===== src/rtl/adc_sample_packer.sv =====
// adc_sample_packer: decimates 12-bit ADC samples and frames each kept
// sample as a 3-byte packet (sync, {err,seq,data[11:8]}, data[7:0]).
// Ports:
//   clk, rst_n       sample clock (ADC sck domain), async active-low reset
//   enable_i         allows new captures; low forces the decimator to 0
//   sample_i         12-bit ADC sample, qualified by sample_valid_i
//   sample_valid_i   one-cycle strobe marking a new sample
//   sample_error_i   ADC frame error flag, qualified by sample_valid_i
//   fifo_full_i      UART TX FIFO full; stalls the packet in place
//   byte_o           byte presented to the FIFO (8'h00 when idle)
//   byte_wr_en_o     one byte written per high cycle
//   overrun_o        sticky; an eligible sample was dropped
//   busy_o           a packet is in progress
module adc_sample_packer #(
    parameter int unsigned DECIM     = 2000,
    parameter logic [7:0]  SYNC_BYTE = 8'hA5
) (
    input  logic        clk,
    input  logic        rst_n,
    input  logic        enable_i,
    input  logic [11:0] sample_i,
    input  logic        sample_valid_i,
    input  logic        sample_error_i,
    input  logic        fifo_full_i,
    output logic [7:0]  byte_o,
    output logic        byte_wr_en_o,
    output logic        overrun_o,
    output logic        busy_o
);

    localparam int unsigned DW = (DECIM > 1) ? $clog2(DECIM) : 1;
    localparam logic [DW-1:0] DLAST = DW'(DECIM - 1);

    typedef enum logic [1:0] {
        IDLE = 2'd0,
        HDR  = 2'd1,
        HI   = 2'd2,
        LO   = 2'd3
    } state_t;

    state_t state, state_nxt;

    logic [DW-1:0] dcnt;
    logic [11:0]   hold_data;
    logic          hold_err;
    logic [2:0]    seq;

    logic wr;
    logic eligible;
    logic capture;

    assign wr       = (state != IDLE) && !fifo_full_i;
    assign eligible = sample_valid_i && enable_i && (dcnt == '0);
    // A sample can only be taken when idle or when the LO byte leaves
    // this very cycle; anything else eligible is an overrun.
    assign capture  = eligible &&
                      ((state == IDLE) || ((state == LO) && wr));

    // State register
    always_ff @(posedge clk or negedge rst_n) begin
        if (!rst_n) begin
            state <= IDLE;
        end else begin
            state <= state_nxt;
        end
    end

    // Next-state logic
    always_comb begin
        state_nxt = state;
        unique case (state)
            IDLE: if (capture) state_nxt = HDR;
            HDR:  if (wr)      state_nxt = HI;
            HI:   if (wr)      state_nxt = LO;
            LO:   if (wr)      state_nxt = capture ? HDR : IDLE;
            default:           state_nxt = IDLE;
        endcase
    end

    // Output logic
    always_comb begin
        byte_o       = 8'h00;
        byte_wr_en_o = wr;
        busy_o       = (state != IDLE);
        unique case (state)
            IDLE:    byte_o = 8'h00;
            HDR:     byte_o = SYNC_BYTE;
            HI:      byte_o = {hold_err, seq, hold_data[11:8]};
            LO:      byte_o = hold_data[7:0];
            default: byte_o = 8'h00;
        endcase
    end

    // Decimator, sample hold, sequence number and overrun flag
    always_ff @(posedge clk or negedge rst_n) begin
        if (!rst_n) begin
            dcnt      <= '0;
            hold_data <= '0;
            hold_err  <= 1'b0;
            seq       <= '0;
            overrun_o <= 1'b0;
        end else begin
            if (!enable_i) begin
                dcnt <= '0;
            end else if (sample_valid_i) begin
                dcnt <= (dcnt == DLAST) ? '0 : dcnt + DW'(1);
            end
            if (capture) begin
                hold_data <= sample_i;
                hold_err  <= sample_error_i;
            end
            if ((state == LO) && wr) begin
                seq <= seq + 3'd1;
            end
            if (eligible && !capture) begin
                overrun_o <= 1'b1;
            end
        end
    end

endmodule


===== config.mk =====
export PLATFORM = asap7
export DESIGN_NAME = adc_sample_packer
export DESIGN_NICKNAME = d
export VERILOG_FILES = /design/src/rtl/adc_sample_packer.sv
export SDC_FILE = /design/constraint.sdc
export NUM_CORES = 1
export LEC_CHECK = 0
export ABC_AREA = 1
export BUFFER_PORTS_ARGS = -buffer_cell BUFx2_ASAP7_75t_R
export CAP_MARGIN = 20
export CORE_ASPECT_RATIO = 0.7
export CORE_MARGIN = 3
export CORE_UTILIZATION = 45
export CORNER = BC
export CTS_CLUSTER_SIZE = 20
export DETAILED_ROUTE_END_ITERATION = 7
export PLACE_DENSITY = 0.78
export REMOVE_ABC_BUFFERS = 1
export SLEW_MARGIN = 25
export SYNTH_ARGS = -nofsm -noshare
export SYNTH_HDL_FRONTEND = slang
export SYNTH_SLANG_ARGS = --single-unit

===== constraint.sdc =====
# times in ps, capacitances in fF
create_clock -name clk -period 353 [get_ports clk]
set_input_delay 70.6 -clock clk [delete_from_list [all_inputs] [get_ports clk]]
set_output_delay 70.6 -clock clk [all_outputs]
set_load 1 [all_outputs]

===== asap7_excerpts/config.mk =====
# Excerpt of asap7/config.mk
# A value set with ?= is a default, which the design's own settings replace.
export DONT_USE_CELLS          = *x1p*_ASAP7* *xp*_ASAP7*
export DONT_USE_CELLS          += SDF* ICG*
export PLACE_DENSITY ?= 0.60
export MIN_ROUTING_LAYER       ?= M2
export MIN_CLK_ROUTING_LAYER   ?= M4
export MAX_ROUTING_LAYER       ?= M7

===== asap7_excerpts/tech.lef =====
# Excerpt of asap7/lef/asap7_tech_1x_201209.lef
LAYER M1
  TYPE ROUTING ;
  DIRECTION VERTICAL ;
  PITCH 0.036 ;
  WIDTH 0.018 ;
END M1
LAYER M2
  TYPE ROUTING ;
  DIRECTION HORIZONTAL ;
  WIDTH 0.018 ;
  PITCH 0.045 0.036 ;
END M2
LAYER M3
  TYPE ROUTING ;
  DIRECTION VERTICAL ;
  PITCH 0.036 ;
  WIDTH 0.018 ;
END M3
LAYER M4
  TYPE ROUTING ;
  DIRECTION HORIZONTAL ;
  PITCH 0.048 ;
  WIDTH 0.024 ;
END M4
LAYER M5
  TYPE ROUTING ;
  DIRECTION VERTICAL ;
  PITCH 0.048 ;
  WIDTH 0.024 ;
END M5
LAYER M6
  TYPE ROUTING ;
  DIRECTION HORIZONTAL ;
  PITCH 0.064 ;
  WIDTH 0.032 ;
END M6
LAYER M7
  TYPE ROUTING ;
  DIRECTION VERTICAL ;
  PITCH 0.064 ;
  WIDTH 0.032 ;
  TYPE ROUTING ;
  DIRECTION VERTICAL ;
END M7
# Excerpt of asap7/lef/asap7sc7p5t_28_R_1x_220121a.lef
SITE asap7sc7p5t
  CLASS CORE ;
  SIZE 0.054 BY 0.270 ;
END asap7sc7p5t

===== asap7_excerpts/setRC.tcl =====
# Excerpt of asap7/setRC.tcl
# kohm/um and fF/um, for estimates until the routed wires are extracted.
set_layer_rc -layer M2 -resistance 4.62311E-02 -capacitance 1.84542E-01
set_layer_rc -layer M3 -resistance 3.63251E-02 -capacitance 1.53955E-01
set_layer_rc -layer M4 -resistance 2.03083E-02 -capacitance 1.89434E-01
set_layer_rc -layer M5 -resistance 1.93005E-02 -capacitance 1.71593E-01
set_layer_rc -layer M6 -resistance 1.18619E-02 -capacitance 1.76146E-01
set_layer_rc -layer M7 -resistance 1.25311E-02 -capacitance 1.47030E-01
set_wire_rc -signal -resistance 3.23151E-02 -capacitance 1.73323E-01
set_wire_rc -clock -resistance 5.13971E-02 -capacitance 1.44549E-01

===== asap7_excerpts/cells.lib =====
/* Parts of the Liberty data used for synthesis and timing (excerpt, values as in the source).
   Cells: for some kinds of gate, the type with the most total area after synthesis (run 1). Some
   cells of the worst setup path after synthesis (run 1) are included. Delay tables are given for
   some arcs of that path. Further tables are examples, with their first few index points only. All
   files have the units and conditions of the first. Everything else is left out. */
/* asap7/lib/NLDM/asap7sc7p5t_INVBUF_RVT_FF_nldm_220122.lib.gz */
library (asap7sc7p5t_INVBUF_RVT_FF_nldm_211120) {
  delay_model : table_lookup;
  capacitive_load_unit (1,ff);
  leakage_power_unit : "1pW";
  time_unit : "1ps";
  voltage_unit : "1V";
  nom_temperature : 0;
  nom_voltage : 0.77;
  operating_conditions (PVT_0P77V_0C) {
    process : 1;
    temperature : 0;
    voltage : 0.77;
  }
  lu_table_template (delay_template_7x7_x1) {
    variable_1 : input_net_transition;
    variable_2 : total_output_net_capacitance;
  }
  cell (BUFx12f_ASAP7_75t_R) {
    area : 0.26244;
    pin (Y) {
      direction : output;
      function : "A";
      timing () {
        related_pin : "A";
        timing_sense : positive_unate;
        timing_type : combinational;
        cell_rise (delay_template_7x7_x1) {
          index_1 ("5, 10, 20, 40, 80, 160, 320");
          index_2 ("5.76, 11.52, 23.04, 46.08, 92.16, 184.32, 368.64");
          values ( \
            "11.7695, 13.6289, 16.8438, 22.693, 33.9706, 56.3319, 100.961", \
            "13.2901, 15.1454, 18.3575, 24.2125, 35.4957, 57.8589, 102.44", \
            "15.7783, 17.655, 20.8807, 26.7487, 38.0435, 60.4112, 105.031", \
            "19.1883, 21.0962, 24.3763, 30.2871, 41.639, 64.019, 108.627", \
            "23.5832, 25.5927, 28.9187, 34.8112, 46.1412, 68.6625, 113.301", \
            "29.0419, 31.2327, 34.75, 40.7354, 52.1633, 74.497, 118.995", \
            "35.1259, 37.5945, 41.4923, 47.8605, 59.261, 81.5759, 126.105" \
          );
        }
      }
    }
    pin (A) {
      direction : input;
      capacitance : 2.60175;
    }
  }
  cell (INVx1_ASAP7_75t_R) {
    area : 0.04374;
    leakage_power () {
      value : 32.6162;
    }
    pin (Y) {
      direction : output;
      function : "!A";
    }
    pin (A) {
      direction : input;
      capacitance : 0.683716;
    }
  }
}
/* asap7/lib/NLDM/asap7sc7p5t_SIMPLE_RVT_FF_nldm_211120.lib.gz */
library (asap7sc7p5t_SIMPLE_RVT_FF_nldm_250407) {
  lu_table_template (delay_template_7x7) {
    variable_1 : input_net_transition;
    variable_2 : total_output_net_capacitance;
  }
  power_lut_template (power_template_7x7) {
    variable_1 : input_transition_time;
    variable_2 : total_output_net_capacitance;
  }
  cell (AND2x2_ASAP7_75t_R) {
    area : 0.08748;
    pin (Y) {
      direction : output;
      function : "(A * B)";
      timing () {
        related_pin : "A";
        timing_sense : positive_unate;
        timing_type : combinational;
        cell_fall (delay_template_7x7) {
          index_1 ("5, 10, 20, 40, 80, 160, 320");
          index_2 ("1.44, 2.88, 5.76, 11.52, 23.04, 46.08, 92.16");
          values ( \
            "14.7889, 17.0451, 20.8803, 27.86, 41.3652, 68.1907, 121.715", \
            "16.4898, 18.7461, 22.5859, 29.5735, 43.0813, 69.8785, 123.438", \
            "19.8157, 22.0731, 25.917, 32.9184, 46.4411, 73.2667, 126.787", \
            "25.0816, 27.4386, 31.3662, 38.4146, 51.9648, 78.7589, 132.277", \
            "32.54, 35.0937, 39.1746, 46.3279, 59.9448, 86.7175, 140.217", \
            "43.3031, 46.1448, 50.5439, 57.8752, 71.442, 98.2539, 151.8", \
            "59.4116, 62.6412, 67.507, 75.2738, 89.032, 115.719, 169.205" \
          );
        }
      }
    }
    pin (A) {
      direction : input;
      capacitance : 0.565527;
    }
    pin (B) {
      direction : input;
      capacitance : 0.577011;
    }
  }
  cell (NAND2x2_ASAP7_75t_R) {
    area : 0.1458;
    cell_leakage_power : 146.047;
    leakage_power () {
      value : 146.047;
    }
    pin (Y) {
      direction : output;
      function : "(!A) + (!B)";
      internal_power () {
        related_pin : "B";
        rise_power (power_template_7x7) {
          index_1 ("5, 10, 20");
          index_2 ("1.44, 2.88");
          values ( \
            "0.521986, 0.56966", \
            "0.476552, 0.518152", \
            "0.458537, 0.481901" \
          );
        }
      }
    }
    pin (A) {
      direction : input;
      capacitance : 2.09909;
    }
    pin (B) {
      direction : input;
      capacitance : 2.22176;
    }
  }
  cell (NOR2x1_ASAP7_75t_R) {
    area : 0.08748;
    cell_leakage_power : 45.8729;
    leakage_power () {
      value : 45.8729;
    }
    pin (Y) {
      direction : output;
      function : "(!A * !B)";
    }
    pin (A) {
      direction : input;
      capacitance : 1.08944;
    }
    pin (B) {
      direction : input;
      capacitance : 1.10419;
    }
  }
}
/* asap7/lib/NLDM/asap7sc7p5t_SEQ_RVT_FF_nldm_220123.lib */
library (asap7sc7p5t_SEQ_RVT_FF_nldm_220123) {
  power_lut_template (passive_power_template_7x1) {
    variable_1 : input_transition_time;
  }
  cell (DFFASRHQNx1_ASAP7_75t_R) {
    area : 0.37908;
    leakage_power () {
      value : 190.671;
    }
    pin (QN) {
      direction : output;
      function : "IQN";
    }
    pin (CLK) {
      direction : input;
      capacitance : 0.503152;
      internal_power () {
        when : "(!D * !RESETN * !SETN * !QN)";
        rise_power (passive_power_template_7x1) {
          index_1 ("5, 10, 20");
          values ( \
            "0.3345, 0.32966, 0.324972" \
          );
        }
      }
    }
    pin (D) {
      direction : input;
      capacitance : 0.623429;
    }
    pin (RESETN) {
      direction : input;
      capacitance : 0.802909;
    }
    pin (SETN) {
      direction : input;
      capacitance : 1.16446;
    }
    ff (IQN,IQNN) {
      clear : "!SETN";
      clocked_on : "CLK";
      next_state : "!D";
      preset : "!RESETN";
    }
  }
}

## Word level (Yosys, flattened, before mapping)

Cells that the tools add are included.

| word-level totals | value |
|---|---|
| flip-flop bits (word level) | 30 |
| input port bits | 18 |
| output and inout bits | 11 |
| word-level logic and storage cells | 40 |

| cells by class | value |
|---|---|
| add/subtract/negate cells | 2 |
| equality and inequality tests | 9 |
| multiplexer cells | 10 |
| reduce and logical (&&, ||, !) cells | 13 |

Operator list:

| cell | number |
|---|---|
| $mux 11 | 3 |
| $pmux 8 s4 | 1 |
| $add 11x1->11 const B | 1 |
| $eq 11x11->1 const B | 1 |
| $logic_not 11->1 | 1 |
| $mux 2 | 4 |
| $ne 2x2->1 const B | 4 |
| $pmux 2 s4 | 1 |
| $logic_and 1x1->1 | 6 |
| $eq 2x2->1 const B | 2 |
| $reduce_and 4->1 | 1 |
| $add 3x1->3 const B | 1 |
| $eq 2x1->1 const B | 1 |
| $logic_not 1->1 | 2 |
| $logic_not 2->1 | 1 |
| $ne 2x1->1 const B | 1 |
| $reduce_bool 2->1 | 1 |
| $logic_or 1x1->1 | 1 |
| $mux 1 | 1 |

## Longest topological paths before layout

Gate-level depths: netlist (run 1).

| depth | value |
|---|---|
| depth after elaboration | 8 |
| gate-level depth with buffers | 9 |

## Least setup slack after synthesis (run 1)

No wires, ideal clock.

| timing | value |
|---|---|
| path type | input -> register |
| start point | in enable_i |
| end point | reg hold_data[10] |
| arrival | 179.1 ps |
| required time | 338.0 ps |
| slack | 158.9 ps |
| stages | 7 |
| buffers on the path | 1 |
| cells stage by stage | AND2x2 > NAND3x1 > NOR2x2 > NAND2x2 > BUFx12f > NAND2x2 > NAND2x2 |

| on the way | value |
|---|---|
| cells in the longest elaborated chain, start to end | 3 |

RTL lines:

| element | line | source |
|---|---|---|
| start: declaration | 20 | `input logic enable_i,` |
| $logic_and 1x1->1 (2 in series) | 53 | `assign eligible = sample_valid_i && enable_i && (dcnt == '0);` |
| $logic_and 1x1->1 | 56 | `assign capture = eligible &&` |
| end signal: assignment | 109 | `hold_data <= sample_i;` |
| end: declaration | 44 | `logic [11:0] hold_data;` |

Every way passes these cells.
A chain may end at the register's enable or synchronous reset.

## Worst setup path after layout (run 1)

| timing | value |
|---|---|
| start point | reg state[0] |
| end point | out byte_o[3] |

| on the way | value |
|---|---|
| cells in the longest elaborated chain, start to end | 2 |

RTL lines:

| element | line | source |
|---|---|---|
| start: declaration | 41 | `state_t state, state_nxt;` |
| start signal: assignment | 64 | `state <= state_nxt;` |
| $eq 2x2->1, or another cell as far along | 85 | `unique case (state)` |
| $pmux 8 s4 (*) | 85 |  |
| end: declaration | 25 | `output logic [7:0] byte_o,` |

Every way passes the cells marked *; elsewhere a longest branch is shown, timed or not.

## Cells and area after synthesis (run 1), for the excerpt's cell types

Instances and area:

| library cell | number | total area (um2) |
|---|---|---|
| DFFASRHQNx1 | 30 | 11.372 |
| NAND2x2 | 25 | 3.645 |
| NOR2x1 | 17 | 1.487 |
| INVx1 | 33 | 1.443 |
| AND2x2 | 5 | 0.437 |
| BUFx12f | 1 | 0.262 |
| other types (18) | 91 | 10.439 |
| total | 202 | 29.087 |

## Slew, load and delay along the worst setup path after synthesis (run 1)

No wires, ideal clock.

| start of the path | value |
|---|---|
| path type | input -> register |
| input arrival | 70.6 ps |

Arc by arc:

| library cell | pins | edge in and out | slew at the input (ps) | load (fF) | cell delay (ps) |
|---|---|---|---|---|---|
| AND2x2 | A to Y | fall to fall | 0.0 | 2.05 | 14.1 |
| NAND3x1 | A to Y | fall to rise | 8.7 | 2.23 | 12.7 |
| NOR2x2 | B to Y | rise to fall | 23.3 | 11.44 | 23.6 |
| NAND2x2 | B to Y | fall to rise | 33.3 | 5.84 | 21.2 |
| BUFx12f | A to Y | rise to rise | 25.8 | 22.18 | 21.6 |
| NAND2x2 | B to Y | rise to fall | 17.0 | 2.22 | 8.5 |
| NAND2x2 | B to Y | fall to rise | 10.7 | 0.62 | 6.9 |

| end of the path | value |
|---|---|
| arrival | 179.1 ps |
| required time | 338.0 ps |
| slack | 158.9 ps |

==> results.toml, run 1 <==
[status]
outcome = "completed"

[logic_synthesis]
yosysWarnings = 1
synth_comb_area_leader = "simple AND/OR/NAND/NOR gates"
syn_area_sq_um = 29.1
synthCells = 202
yosysTopAreaCellShare_pct = 39.1
synth_seq_cells = 30
synth_xor_area_share_pct = 2.76
synthAdderAreaFrac_pct = 0
synthTopCellsByArea = "DFFASRHQNx1 39%, NAND2x2 13%, NAND3x1 9.4%, NAND2x1 6.6%, NOR2x1 5.1%"
avgSynthCellArea_sq_um = 0.144
synth_compound_area_share_pct = 9.77
synth_simple_gate_area_share_pct = 40.4
yosysTopAreaCell = "DFFASRHQNx1"
ys_types = 24
yosysSeqAreaShare_pct = 39.1

[pwr]
internal-power_uw = 333
power_frac_seq_pct = 33.7
sw_frac_of_total_pct = 40.6
vdd_drop_max_mv = 3.91
finalPower_uw = 560
pwr-share-comb_pct = 48.8
switchingPower_uw = 227
cellPowerDensity_nw_per_um2 = 16500
p_leak_uw = 0.0169
clkPwrFrac_pct = 17.6

[detailed_routing]
drt-wirelength-per-cell_um = 1.59
drt_wl_total_um = 494
drc = 0
drtIter0Drc = 26
firstDrtPassIters = 3
drtAntennaViolNets = 0
num_vias = 1753
via_per_inst = 5.65

[critical_path]
crit_path_start = "state[0]"
cp_top_family = "flip-flops"
cp.depth = 4
cp-endpoint = "byte_o[3]"
crit_chain = "INVx1 > NOR2x1 > AO22x1 > BUFx2"
end_kind = "primary output"
slowest_delay_ps = 65
worstSetupStartpointType = "flip-flop"
reg2reg_slack_ps = 102
r2r_cells = 6
r2r_end = "hold_data[7]"
crit_required_ps = 282
worstPathArrival_ps = 188
r2r-start = "state[1]"
crit_fanout = 7
path_class = "reg -> out"
critPathBufInv = 2
critPathSlowestCell = "DFFASRHQNx1"

[cts]
cts_resized = 0
cts_buffer_depth = 2
clk_pin_slew_ps = 20
cts_max_level = 2
clock_latency_ps = 37
cts_buffers = 5
cts_tree = "built"
cts.sinks = 30
cts_hold_buf = 0
root_buffer = "BUFx2"
cts_setup_buffers = 0

[sta]
finalSetupViolations = 0
worst_hold_slack_ps = 40.7
skew_ps = 3.19
rsz0062_at_grt = "false"
layout_setup_ws_ps = 94.4
hold_viol_final = 0
fin_setup_tns_ps = 0
maxSlewHeadroom_pct = 66.3
worst_slew_pin_slew_ps = 108
max_freq_mhz = 3870
finalCriticalPeriod_ps = 259
slew_viol_final = 0
fin_crit_sh_pct = 73.2

[cells_and_area]
fill_cells = 338
layout_commonest_cell = "BUFx2"
design_area_sq_um = 33.9
area_growth_pct = 16.7
fin_nets = 279
drive_above_1_share_pct = 31.3
diodes = 0
final_cell_mix = "34 x BUFx2, 33 x INVx1, 30 x DFFASRHQNx1, 30 x TIEHIx1, 25 x NAND2x2"

[grt]
grt_usage_pct = 3.17
grt_overflow = 0
first_global_vias = 1693
grt_first_pass_wirelength_um = 815
grt_max_degree = 31

[worst_hold_path]
holdCritStartpoint = "dcnt[1]"
hp-class = "reg -> reg"
hold_depth = 1

[placed_design]
portBuffers = 28
dp_slack_ps = 107
placed_area_sq_um = 33.1
hpwlAfterDp_um = 401
gp_congestion = 0.549

[floorplanning]
die_x_um = 15.6
num_io_pins = 29
fp.dieH_um = 12.7
initial_core_util_pct = 47.0
dieArea_sq_um = 199
rows = 24
fp.coreArea_sq_um = 61.9

[job]
cap_viol_max_count = 0
-- routing by layer --
layer | routed length [um] | vias up | GRT usage, %
M7 | 0 | - | 0
M6 | 0 | 0 | 0
M5 | 39 | 0 | 1.92
M4 | 44 | 25 | 1.53
M3 | 222 | 69 | 5.36
M2 | 187 | 948 | 6.84
M1 | - | 711 | -
-- power groups by stage --
stage               clock (uW)  combinational (uW)  sequential, uW
floorplan                    0                 218             188
global placement             0                 276             191
detailed placement           0                 278             192
CTS                       99.9                 279             189
global route               104                 290             191
finish                    98.4                 273             189
-- per-stage QoR --
stage	utilization, %	instances
after floorplan	-	225
after global placement	53.4	302
after detailed placement	53.4	302
after CTS	54.8	310
after global routing	54.8	310
final	54.8	310
-- synth_stat cells --
master	number
AND3x1	6
OA21x2	5
NOR3x1	2
NAND2x1	22
NAND2x2	25
OAI21x1	4
BUFx4f	1
XOR2x2	5
BUFx3	3
DFFASRHQNx1	30
BUFx12f	1
NAND3x1	17
INVx1	33
AO22x1	4
TIEHIx1	1
AOI21x1	7
OR2x2	2
BUFx6f	1
INVx2	1
NOR2x2	2
AND2x2	5
OR4x1	2
NOR2x1	17
AO21x1	6
-- worst min path at each step --
stage | to | slack (ps)
global placement | dcnt[1] | 40
floorplan | dcnt[1] | 39
global route | dcnt[1] | 42
detailed placement | dcnt[1] | 41
CTS | dcnt[1] | 41
finish | dcnt[1] | 41
-- flip-flops by register name (all words and copies together) (netlist names) --
signal and count:
dcnt 11, hold_err 1, state 2, hold_data 12, seq 3, overrun_o 1
-- final cells by class --
cell class / instances / area [sq um] / share of cell area (%)
Tie cell: 30 / 1.31 / 3.87
Clock buffer: 8 / 0.846 / 2.49
Inverter: 34 / 1.50 / 4.42
Tap cell: 48 / 1.40 / 4.12
Timing Repair Buffer: 29 / 2.13 / 6.27
Multi-Input combinational cell: 131 / 15.4 / 45.3
Sequential cell: 30 / 11.4 / 33.5
-- cell families (layout without fill, tap and decap cells) --
logic type | Yosys count | count (layout)
other cells | 1 | 30
xor+xnor | 5 | 5
buf+inv | 40 | 71
flops | 30 | 30
compound gates | 26 | 26
simple gates | 100 | 100
No activity file was read; power rests on OpenSTA's default activity.
==> inputs of run 2 (changes only) <==
==> constraint.sdc (replaced) <==
# times in ps, capacitances in fF
create_clock -name clk -period 270 [get_ports clk]
set_input_delay 54 -clock clk [delete_from_list [all_inputs] [get_ports clk]]
set_output_delay 54 -clock clk [all_outputs]
set_load 1 [all_outputs]
==> run 2 against run 1 <==
- sequential power is 30% higher
- routed wire length grew 3.4%
- core utilization grew 0.14 points
- sequential share of layout area shrank 0.086 points
- highest routed layer unchanged
==> results.toml, run 2 (same netlist as run 1, synthesis figures left out) <==
[status]
outcome = "completed"

[sta]
layout_setup_ws_ps = 30.0
fin_crit_sh_pct = 88.9
worst_slew_pin_slew_ps = 104
rsz0062_at_grt = "false"
maxSlewHeadroom_pct = 67.6
slew_viol_final = 0
hold_viol_final = 0
finalCriticalPeriod_ps = 240
worst_hold_slack_ps = 26.2
max_freq_mhz = 4170
skew_ps = 2.62
finalSetupViolations = 0
fin_setup_tns_ps = 0

[detailed_routing]
firstDrtPassIters = 3
drt_wl_total_um = 511
drt-wirelength-per-cell_um = 1.64
via_per_inst = 5.75
drtAntennaViolNets = 0
drtIter0Drc = 25
drc = 0
num_vias = 1789

[pwr]
cellPowerDensity_nw_per_um2 = 21700
power_frac_seq_pct = 33.2
vdd_drop_max_mv = 5.25
internal-power_uw = 439
sw_frac_of_total_pct = 40.6
switchingPower_uw = 300
pwr-share-comb_pct = 49.2
clkPwrFrac_pct = 17.6
p_leak_uw = 0.0170

[floorplanning]
dieArea_sq_um = 199
fp.dieH_um = 12.7
num_io_pins = 29
fp.coreArea_sq_um = 61.9
rows = 24
initial_core_util_pct = 47.0
die_x_um = 15.6

[critical_path]
crit_chain = "INVx1 > NOR2x1 > AO22x1 > BUFx2"
reg2reg_slack_ps = 57
r2r_cells = 6
critPathSlowestCell = "DFFASRHQNx1"
end_kind = "primary output"
path_class = "reg -> out"
r2r-start = "state[1]"
r2r_end = "hold_data[3]"
slowest_delay_ps = 64
worstPathArrival_ps = 186
crit_fanout = 7
crit_required_ps = 216
worstSetupStartpointType = "flip-flop"

[cts]
cts.sinks = 30
cts_buffers = 5
clock_latency_ps = 37
clk_pin_slew_ps = 21
cts_max_level = 2
cts_buffer_depth = 2
cts_hold_buf = 0
cts_resized = 0
cts_tree = "built"
cts_setup_buffers = 0
root_buffer = "BUFx2"

[placed_design]
dp_slack_ps = 63.7
dp.cells = 303
portBuffers = 28
gp_congestion = 0.551
hpwlAfterDp_um = 407

[cells_and_area]
fin_nets = 280
fill_cells = 329
layout_commonest_cell = "BUFx2"
post-route-util_pct = 54.9
diodes = 0
fin_cells = 311
multiInputGateArea_sq_um = 15.4
largest_register_ffs = 12
final_cell_mix = "34 x BUFx2, 33 x INVx1, 30 x DFFASRHQNx1, 30 x TIEHIx1, 25 x NAND2x2"
regMostFlops = "hold_data"
drive_above_1_share_pct = 31.6
regArea_sq_um = 11.4
area_growth_pct = 17.0
reg_top3 = "hold_data x12, dcnt x11, seq x3"

[grt]
grt_usage_pct = 3.30
first_global_vias = 1757
gr-usage-m2_pct = 6.67
grt_first_pass_wirelength_um = 847
grt_overflow = 0
grt_util_m4_pct = 1.64
use_m3_pct = 6.03
grt_max_degree = 31
top_usage_layer = "M2"

[job]
cap_viol_max_count = 0

[worst_hold_path]
hp-class = "in -> async"
==> run 2: cell count changes in the layout (fill, tap and decap cells not counted), sizes merged <==
cell,delta
BUF,+1
==> run 2: worst max-delay path, delay by kind of cell, from the launching register on <==
kind                   cells  cell delay (ps)
AO/OA/AOI/OAI              1               27
flip-flops                 1               64
AND/OR/NAND/NOR            1               20
buffers and inverters      2               36
==> run 2: cell type report <==
| class | instances | area share, % |
|---|---|---|
| well taps | 48 | 4.11 |
| flip-flops and latches | 30 | 33.4 |
| repair buffers | 30 | 6.51 |
| clock buffers | 8 | 2.49 |
| inverters | 34 | 4.41 |
| multi-input cells | 131 | 45.2 |
| tie cells | 30 | 3.86 |
==> run 2: per-stage QoR <==
step | total power (uW) | area, sq um
CTS | 749 | 34.0
global placement | 617 | 33.2
global route | 772 | 34.0
detailed placement | 621 | 33.2
floorplan | 531 | 29.6
finish | 740 | 34.0
==> run 2: worst max-delay path by stage <==
stage / from / endpoint / slack (ps)
after floorplan: dcnt[3] / hold_data[6] / 44
after global routing: state[0] / byte_o[4] / 21
after global placement: enable_i / hold_data[0] / 68
after CTS: state[0] / byte_o[6] / 29
after detailed placement: state[1] / hold_data[3] / 64
final: state[0] / byte_o[4] / 30
==> run 2: layer usage <==
layer	routed length, um	vias to the layer above
M1	-	713
M2	181	954
M3	228	95
M4	62	27
M5	38	0
M6	0	0
M7	0	-
==> run 2: power by group through the flow <==
stage / sequential, uW / clock [uW] / combinational (uW)
6_report: 246 / 130 / 364
5_1_grt: 249 / 136 / 387
4_1_cts: 246 / 132 / 371
3_5_place_dp: 251 / 0 / 370
3_3_place_gp: 250 / 0 / 367
2_1_floorplan: 246 / 0 / 285
